File: src/rtl/la_bec_pkg.sv
// ----------------------------------------------------------------------------
// la_bec_pkg
// Shared constants for the logic-analyser host controller: command opcodes,
// controller state encoding, status codes and the chunk-count helper.
// ----------------------------------------------------------------------------
package la_bec_pkg;

    localparam logic [15:0] OPC_START   = 16'hAB30;  // IDLE -> LOAD
    localparam logic [15:0] OPC_WRITE   = 16'hAB31;  // write operand chunk
    localparam logic [15:0] OPC_RUN     = 16'hAB41;  // LOAD -> RUN
    localparam logic [15:0] OPC_READ    = 16'hAB50;  // read result chunk
    localparam logic [15:0] OPC_RELEASE = 16'hAB60;  // DONE/ERR -> IDLE
    localparam logic [15:0] OPC_ABORT   = 16'hABFF;  // any -> IDLE, clear all

    typedef enum logic [2:0] {
        ST_IDLE = 3'd0,
        ST_LOAD = 3'd1,
        ST_DONE = 3'd2,
        ST_RUN  = 3'd3,
        ST_ERR  = 3'd4
    } la_state_e;

    localparam logic [3:0] STS_NONE = 4'h0;
    localparam logic [3:0] STS_OK   = 4'h1;
    localparam logic [3:0] STS_TMO  = 4'hD;
    localparam logic [3:0] STS_NAK  = 4'hE;

    function automatic int calc_nch(input int op_w, input int chunk_w);
        return (op_w + chunk_w - 1) / chunk_w;
    endfunction

endpackage

File: src/rtl/la_chunk_bank.sv
// ----------------------------------------------------------------------------
// la_chunk_bank
// One OP_W-bit register accessed as NCH chunks of CHUNK_W bits. The top chunk
// is truncated to OP_W on write and zero-extended on read.
//
// Ports:
//   i_clk, i_rst     clock, synchronous active-high reset
//   i_clr            synchronous clear (abort)
//   i_wr_en          write i_wr_data into chunk i_wr_chunk
//   i_ld_en          parallel load of i_ld_data (result capture)
//   i_shift_en       shift right by one, zero fill (key register)
//   i_rd_chunk       chunk selected onto o_rd_data
//   o_rd_data        selected chunk, combinational
//   o_q              full register value
// Priority: reset/clear > load > shift > chunk write.
// ----------------------------------------------------------------------------
module la_chunk_bank
    import la_bec_pkg::*;
#(
    parameter int OP_W    = 163,
    parameter int CHUNK_W = 64
) (
    input  logic               i_clk,
    input  logic               i_rst,
    input  logic               i_clr,
    input  logic               i_wr_en,
    input  logic [7:0]         i_wr_chunk,
    input  logic [CHUNK_W-1:0] i_wr_data,
    input  logic               i_ld_en,
    input  logic [OP_W-1:0]    i_ld_data,
    input  logic               i_shift_en,
    input  logic [7:0]         i_rd_chunk,
    output logic [CHUNK_W-1:0] o_rd_data,
    output logic [OP_W-1:0]    o_q
);

    localparam int NCH   = calc_nch(OP_W, CHUNK_W);
    localparam int PAD_W = NCH * CHUNK_W;

    logic [OP_W-1:0]  r_q;
    logic [PAD_W-1:0] w_pad;
    logic [PAD_W-1:0] w_wr_pad;

    // Work on a zero-padded copy so every chunk, including the short top one,
    // is a full CHUNK_W slice; the padding is dropped again on write-back.
    always_comb begin
        w_pad     = PAD_W'(r_q);
        w_wr_pad  = w_pad;
        o_rd_data = '0;
        for (int c = 0; c < NCH; c++) begin
            if (i_wr_chunk == 8'(c)) begin
                w_wr_pad[c*CHUNK_W +: CHUNK_W] = i_wr_data;
            end
            if (i_rd_chunk == 8'(c)) begin
                o_rd_data = w_pad[c*CHUNK_W +: CHUNK_W];
            end
        end
    end

    always_ff @(posedge i_clk) begin
        if (i_rst || i_clr) begin
            r_q <= '0;
        end else if (i_ld_en) begin
            r_q <= i_ld_data;
        end else if (i_shift_en) begin
            r_q <= {1'b0, r_q[OP_W-1:1]};
        end else if (i_wr_en) begin
            r_q <= w_wr_pad[OP_W-1:0];
        end
    end

    assign o_q = r_q;

endmodule

File: src/rtl/la_bec_host_ctrl.sv
// ----------------------------------------------------------------------------
// la_bec_host_ctrl
// Host-side controller driven over the logic-analyser port. A toggle on
// la_data_in[0] issues a command; the controller answers by toggling
// la_data_out[0] one cycle later with state, status and read data.
// Operands (last one is the key) are loaded chunk-wise, the core is run
// with the key shifted out LSB-first, and results are captured on done.
//
// Ports:
//   wb_clk_i, wb_rst_i   clock, synchronous active-high reset
//   la_data_in           command word: [0] toggle, [31:16] opcode,
//                        [15:8] register index, [7:0] chunk, [CHUNK_W+31:32] data
//   la_oenb              commands accepted only while la_oenb[31:0] == 0
//   la_data_out          [0] ack, [127:124] state, [123:120] status,
//                        [119:112] chunk echo, [CHUNK_W+31:32] read data
//   core_enable          high only in RUN
//   core_ki              key[0]
//   core_next_key        shift key right by one while in RUN
//   core_done            capture results, RUN -> DONE
//   ops_flat             operand i at [i*OP_W +: OP_W]
//   res_flat             core results, captured on done
//
// Build option: define LA_HOST_TMO_EN to add a RUN watchdog that forces ERR
// (status 0xD) when a TMO_W-bit cycle counter reaches all-ones.
// ----------------------------------------------------------------------------
module la_bec_host_ctrl
    import la_bec_pkg::*;
#(
    parameter int OP_W    = 163,
    parameter int CHUNK_W = 64,
    parameter int NUM_OPS = 7,
    parameter int NUM_RES = 2,
    parameter int TMO_W   = 20
) (
    input  logic                      wb_clk_i,
    input  logic                      wb_rst_i,
    input  logic [127:0]              la_data_in,
    input  logic [127:0]              la_oenb,
    output logic [127:0]              la_data_out,
    output logic                      core_enable,
    output logic                      core_ki,
    input  logic                      core_next_key,
    input  logic                      core_done,
    output logic [NUM_OPS*OP_W-1:0]   ops_flat,
    input  logic [NUM_RES*OP_W-1:0]   res_flat
);

    localparam int NCH     = calc_nch(OP_W, CHUNK_W);
    localparam int KEY_IDX = NUM_OPS - 1;

    la_state_e          r_state;
    logic               r_tgl_prev;
    logic               r_ack;
    logic [3:0]         r_status;
    logic [7:0]         r_echo;
    logic [CHUNK_W-1:0] r_rdata;
    logic               r_core_en;

    logic               w_accept;
    logic [15:0]        w_opc;
    logic [7:0]         w_idx;
    logic [7:0]         w_chk;
    logic [CHUNK_W-1:0] w_data;
    logic               w_chk_ok;
    logic               w_abort;
    logic               w_wr_ok;
    logic               w_rd_ok;
    logic               w_capture;
    logic               w_key_shift;
    logic [CHUNK_W-1:0] w_rd_data;
    logic [127:0]       w_status_word;

    logic [OP_W-1:0]    w_op_q [NUM_OPS];
    logic [CHUNK_W-1:0] w_op_rd_unused [NUM_OPS];
    logic [OP_W-1:0]    w_res_q_unused [NUM_RES];
    logic [CHUNK_W-1:0] w_res_rd [NUM_RES];

    // ------------------------------------------------------------------
    // Command decode
    // ------------------------------------------------------------------
    assign w_opc  = la_data_in[31:16];
    assign w_idx  = la_data_in[15:8];
    assign w_chk  = la_data_in[7:0];
    assign w_data = la_data_in[CHUNK_W+31:32];

    always_comb begin
        w_accept    = (la_data_in[0] != r_tgl_prev) && (la_oenb[31:0] == 32'h0);
        w_chk_ok    = (int'(w_chk) < NCH);
        w_abort     = w_accept && (w_opc == OPC_ABORT);
        w_wr_ok     = w_accept && (r_state == ST_LOAD) && (w_opc == OPC_WRITE)
                      && (int'(w_idx) < NUM_OPS) && w_chk_ok;
        w_rd_ok     = w_accept && (r_state == ST_DONE) && (w_opc == OPC_READ)
                      && (int'(w_idx) < NUM_RES) && w_chk_ok;
        // An abort in the same cycle as done discards the results.
        w_capture   = (r_state == ST_RUN) && core_done && !w_abort;
        w_key_shift = (r_state == ST_RUN) && core_next_key;
        w_rd_data   = '0;
        for (int r = 0; r < NUM_RES; r++) begin
            if (int'(w_idx) == r) begin
                w_rd_data = w_res_rd[r];
            end
        end
    end

    // ------------------------------------------------------------------
    // Operand and result registers
    // ------------------------------------------------------------------
    for (genvar i = 0; i < NUM_OPS; i++) begin : g_op
        la_chunk_bank #(
            .OP_W    (OP_W),
            .CHUNK_W (CHUNK_W)
        ) u_bank (
            .i_clk      (wb_clk_i),
            .i_rst      (wb_rst_i),
            .i_clr      (w_abort),
            .i_wr_en    (w_wr_ok && (w_idx == 8'(i))),
            .i_wr_chunk (w_chk),
            .i_wr_data  (w_data),
            .i_ld_en    (1'b0),
            .i_ld_data  ({OP_W{1'b0}}),
            .i_shift_en ((i == KEY_IDX) && w_key_shift),
            .i_rd_chunk (w_chk),
            .o_rd_data  (w_op_rd_unused[i]),
            .o_q        (w_op_q[i])
        );
        assign ops_flat[i*OP_W +: OP_W] = w_op_q[i];
    end

    for (genvar i = 0; i < NUM_RES; i++) begin : g_res
        la_chunk_bank #(
            .OP_W    (OP_W),
            .CHUNK_W (CHUNK_W)
        ) u_bank (
            .i_clk      (wb_clk_i),
            .i_rst      (wb_rst_i),
            .i_clr      (w_abort),
            .i_wr_en    (1'b0),
            .i_wr_chunk (w_chk),
            .i_wr_data  (w_data),
            .i_ld_en    (w_capture),
            .i_ld_data  (res_flat[i*OP_W +: OP_W]),
            .i_shift_en (1'b0),
            .i_rd_chunk (w_chk),
            .o_rd_data  (w_res_rd[i]),
            .o_q        (w_res_q_unused[i])
        );
    end

`ifdef LA_HOST_TMO_EN
    logic [TMO_W-1:0] r_tmo;
    logic [TMO_W-1:0] w_tmo_next;
    assign w_tmo_next = r_tmo + TMO_W'(1);
`else
    logic [TMO_W-1:0] w_tmo_unused;
    assign w_tmo_unused = '0;
`endif

    // ------------------------------------------------------------------
    // Controller FSM
    // ------------------------------------------------------------------
    always_ff @(posedge wb_clk_i) begin
        if (wb_rst_i) begin
            r_state    <= ST_IDLE;
            // Track the current toggle so releasing reset is not a request.
            r_tgl_prev <= la_data_in[0];
            r_ack      <= 1'b0;
            r_status   <= STS_NONE;
            r_echo     <= 8'h00;
            r_rdata    <= '0;
            r_core_en  <= 1'b0;
`ifdef LA_HOST_TMO_EN
            r_tmo      <= '0;
`endif
        end else begin
            if (w_accept) begin
                r_tgl_prev <= la_data_in[0];
                r_ack      <= ~r_ack;
                r_echo     <= w_chk;
                r_status   <= STS_NAK;
                case (w_opc)
                    OPC_ABORT: begin
                        r_state   <= ST_IDLE;
                        r_core_en <= 1'b0;
                        r_rdata   <= '0;
                        r_status  <= STS_OK;
                    end
                    OPC_START: begin
                        if (r_state == ST_IDLE) begin
                            r_state  <= ST_LOAD;
                            r_status <= STS_OK;
                        end
                    end
                    OPC_WRITE: begin
                        if (w_wr_ok) begin
                            r_status <= STS_OK;
                        end
                    end
                    OPC_RUN: begin
                        if (r_state == ST_LOAD) begin
                            r_state   <= ST_RUN;
                            r_core_en <= 1'b1;
                            r_status  <= STS_OK;
`ifdef LA_HOST_TMO_EN
                            r_tmo     <= '0;
`endif
                        end
                    end
                    OPC_READ: begin
                        if (w_rd_ok) begin
                            r_rdata  <= w_rd_data;
                            r_status <= STS_OK;
                        end
                    end
                    OPC_RELEASE: begin
                        if ((r_state == ST_DONE) || (r_state == ST_ERR)) begin
                            r_state  <= ST_IDLE;
                            r_status <= STS_OK;
                        end
                    end
                    default: ;
                endcase
            end

            // Core events come last so they override a NAKed request's
            // bookkeeping, but never an abort.
            if ((r_state == ST_RUN) && !w_abort) begin
                if (core_done) begin
                    r_state   <= ST_DONE;
                    r_core_en <= 1'b0;
                end
`ifdef LA_HOST_TMO_EN
                else if (w_tmo_next == '1) begin
                    r_state   <= ST_ERR;
                    r_core_en <= 1'b0;
                    r_status  <= STS_TMO;
                    r_tmo     <= w_tmo_next;
                end else begin
                    r_tmo <= w_tmo_next;
                end
`endif
            end
        end
    end

    // ------------------------------------------------------------------
    // Outputs
    // ------------------------------------------------------------------
    always_comb begin
        w_status_word                = '0;
        w_status_word[0]             = r_ack;
        w_status_word[127:124]       = {1'b0, r_state};
        w_status_word[123:120]       = r_status;
        w_status_word[119:112]       = r_echo;
        w_status_word[CHUNK_W+31:32] = r_rdata;
    end

    assign la_data_out = w_status_word;
    assign core_enable = r_core_en;
    assign core_ki     = w_op_q[KEY_IDX][0];

    logic w_unused;
    assign w_unused = ^{la_oenb[127:32], la_data_in[127:CHUNK_W+32]};

endmodule

File: config.mk
export PLATFORM = ihp-sg13g2
export DESIGN_NAME = la_bec_host_ctrl
export DESIGN_NICKNAME = d
export VERILOG_FILES = /design/src/rtl/la_bec_pkg.sv /design/src/rtl/la_chunk_bank.sv /design/src/rtl/la_bec_host_ctrl.sv
export SDC_FILE = /design/constraint.sdc
export NUM_CORES = 2
export LEC_CHECK = 0
export BUFFER_PORTS_ARGS = -buffer_cell sg13g2_buf_4
export CAP_MARGIN = 20
export CORE_MARGIN = 25
export CORE_UTILIZATION = 50
export CTS_BUF_LIST = sg13g2_buf_2 sg13g2_buf_4 sg13g2_buf_8
export CTS_CLUSTER_SIZE = 7
export DETAILED_ROUTE_END_ITERATION = 10
export PLACE_DENSITY = 0.72
export REMOVE_ABC_BUFFERS = 1
export SYNTH_ARGS = -nofsm -noshare
export SYNTH_HDL_FRONTEND = slang
export SYNTH_HIERARCHICAL = 1
export SYNTH_SLANG_ARGS = --single-unit
export TNS_END_PERCENT = 5
File: constraint.sdc
create_clock -name wb_clk_i -period 2.9 [get_ports wb_clk_i]
set_input_delay 0.58 -clock wb_clk_i [delete_from_list [all_inputs] [get_ports wb_clk_i]]
set_output_delay 0.58 -clock wb_clk_i [all_outputs]
set_load 0.005 [all_outputs]
==> results.md <==
- First-pass GRT wire length: around 920 mm
- Worst Setup Path Type: reg2reg
- Worst setup EP type: flop
- CTS clock-pin slew for the worst setup and hold paths: 0.03 ns
- Initial Utilization: roughly half
- Final nets: around 17000
- Switch share: between 20% and 30%
- Post-synthesis cell count: ~11000
- Total Power: between 50000 and 60000 µW
- Psw: 11700 µW
- Number of buffers created by CTS: 271
- Share of layout cells above drive strength 1: 18.0%
- Seq pwr share: 58.5%
- GRT Total Usage: about 19%
- Synth warnings: 12
- WP data arrival: 2.92 ns
- Worst Path Max Fanout: 7
- Synth-to-layout area growth: 29.5%
- Vias/cell: 6.40
- Number of global-route vias before repair: 97800
- DRT antenna net count: 0
- Hold crit path type: in2reg
- # resized after CTS: 0
- Worst Tran Pin Value: about 5 ns
- Final Setup Violations: 0
- Max VDD drop: roughly 6.7 mV
- Final HPWL DP: about 540 mm
- Max-Cap Viols: 0
- Die X: 672 µm
- RR Startpoint: r_state[1]$_SDFF_PP0_
- Hold EP: r_echo[5]$_SDFFE_PP0P_
- Tapcell count: 0
- H-Tree Depth: 5
- GRT overflow: 0
- Mapped Area: 0.193 mm²
- CTS max path bufs: 4
- Clk sink count: 1547
- # IOs: ~1900
- Clock skew: around 0.02 ns
- Core area: 0.385 mm²
- Logic gate share of total power: 16.9%
- Unrepaired setup endpoints after global routing: false
- Port buffer count: 1680
- WL/cell: 41.7 µm
- Synthesized area per cell: about 17 µm²
- CTS tree: done
- Initial antenna violation count: 14
- Crit path required time: 3.31 ns
- Largest net degree at the start of global routing: 168
- Reg2Reg Depth: 14
- Final Hold Fails: 0
- Critical R2R Capture: g_op[5].u_bank/o_q[159]$_SDFFE_PP0P_
- Cts hold-fix bufs: 0
- Core Rows: 164
- Worst skew pair latency: 0.56 ns
- Final Slew Violations: 340
- Final WL: slightly below 700 mm
- Max-fanout violation count: 2
- Status: complete, but fails checks
- Total number of vias: 105000
- Hold path startpoint: la_data_in[5]
- R2R Setup Slk: approximately 0.40 ns
- P_leak: 10.1 µW
- CP Launch Type: flop
- Pre-antenna DRT Iters: 5
- Max-Slew Margin vs Limit: -99.3%
- Setup tns final: 0 ns
- DIE AREA: 0.451 mm²
- Fmax: 399 MHz
- Starting DRT DRC Count: 8771
- Pint: about 42000 µW
- Failing checks: max-fanout violations, max-slew violations
- Fin crit period: between 2 and 3 ns
- WHS Path Cells: 3
- GP Congestion: 0.671
- Die height: 672 µm
- Final worst-path cycle share: 86.4%
- Fin util: 65.1%
- Most common cell after layout, fill and taps aside: mux2_1
- Root Buffer: buf_8
- Commonest non-fill, non-tap cells in the layout: 3015 x mux2_1, 2092 x buf_4, 1547 x dfrbpq_1, 1547 x tiehi, 1494 x nand4_1
- Drt drc: 0
- Pwr per Cell Area: 214 mW/mm²
- Postcts setup bufs: 0
- Clock Power Share: around a quarter
-- sequential cells by signal (all words and copies together) (netlist names) --
register          count
g_op.u_bank/o_q    1141
g_res.u_bank/o_q    326
r_rdata              64
r_echo                8
r_state               3
r_status              2
core_enable           1
r_ack                 1
r_tgl_prev            1
-- stage by stage --
| step | instance area (µm²) | hold WS [ns] | instances | setup WS (ns) |
|---|---|---|---|---|
| 2_1_floorplan | 198000 | 0.268 | 12600 | -17.83 |
| 3_3_place_gp | 244000 | 0.281 | 16100 | -0.0788 |
| 3_5_place_dp | 244000 | 0.286 | 16100 | -0.0865 |
| 4_1_cts | 250000 | 0.127 | 16400 | 0.419 |
| 5_1_grt | 250000 | 0.102 | 16400 | 0.235 |
| 6_report | 251000 | 0.238 | 16400 | 0.396 |
-- area by class of cell --
class | instances | area (µm²)
clock buffers | 275 | 6490
flip-flops and latches | 1547 | 75800
multi-input cells | 8208 | 102000
repair buffers | 3487 | 45600
tie cells | 2753 | 20000
inverters | 79 | 430
fillers | 19400 | 135000
clock inverters | 1 | 5.44
diodes | 4 | 21.8
-- how the worst max path moves through the flow --
stage	slack (ns)	from	endpoint
after floorplan	-17.83	la_data_in[0]	g_res[0].u_bank/o_q[0]$_SDFFE_PP0P_
after global placement	-0.08	la_data_in[25]	g_op[3].u_bank/o_q[134]$_SDFFE_PP0P_
after detailed placement	-0.09	la_data_in[28]	g_op[5].u_bank/o_q[147]$_SDFFE_PP0P_
after CTS	0.42	r_state[1]$_SDFF_PP0_	g_op[5].u_bank/o_q[132]$_SDFFE_PP0P_
after global routing	0.24	r_state[1]$_SDFF_PP0_	g_op[5].u_bank/o_q[159]$_SDFFE_PP0P_
final	0.40	r_state[1]$_SDFF_PP0_	g_op[5].u_bank/o_q[159]$_SDFFE_PP0P_
-- worst max-delay path, stage by stage, from the launching register on --
cell and delay (ns):
dfrbpq_1 0.23, inv_1 0.08, nand4_1 0.21, nor4_1 0.36, nand4_1 0.20, buf_4 0.14, nor2_1 0.06, nor2b_1 0.17
buf_1 0.11, nand4_1 0.25, buf_4 0.17, and2_1 0.10, buf_8 0.10, buf_4 0.09, o21ai_1 0.10
-- routing by layer --
layer	wire [µm]	share of wire (%)	vias to the layer above	GRT usage, %
Metal5	6630	0.97	-	0.502
Metal4	54900	8.0	242	2.05
Metal3	311000	46	5352	30.6
Metal2	310000	45	49300	42.0
Metal1	-	-	49700	-
-- power groups by stage --
stage | clock network, µW | registers, µW | logic (µW)
6_report | 13200 | 31400 | 9060
5_1_grt | 13800 | 31500 | 9820
4_1_cts | 13000 | 31400 | 8680
3_5_place_dp | 0 | 31600 | 8640
3_3_place_gp | 0 | 31600 | 8560
2_1_floorplan | 0 | 31300 | 4720
Power figures use the tool's default switching activity.
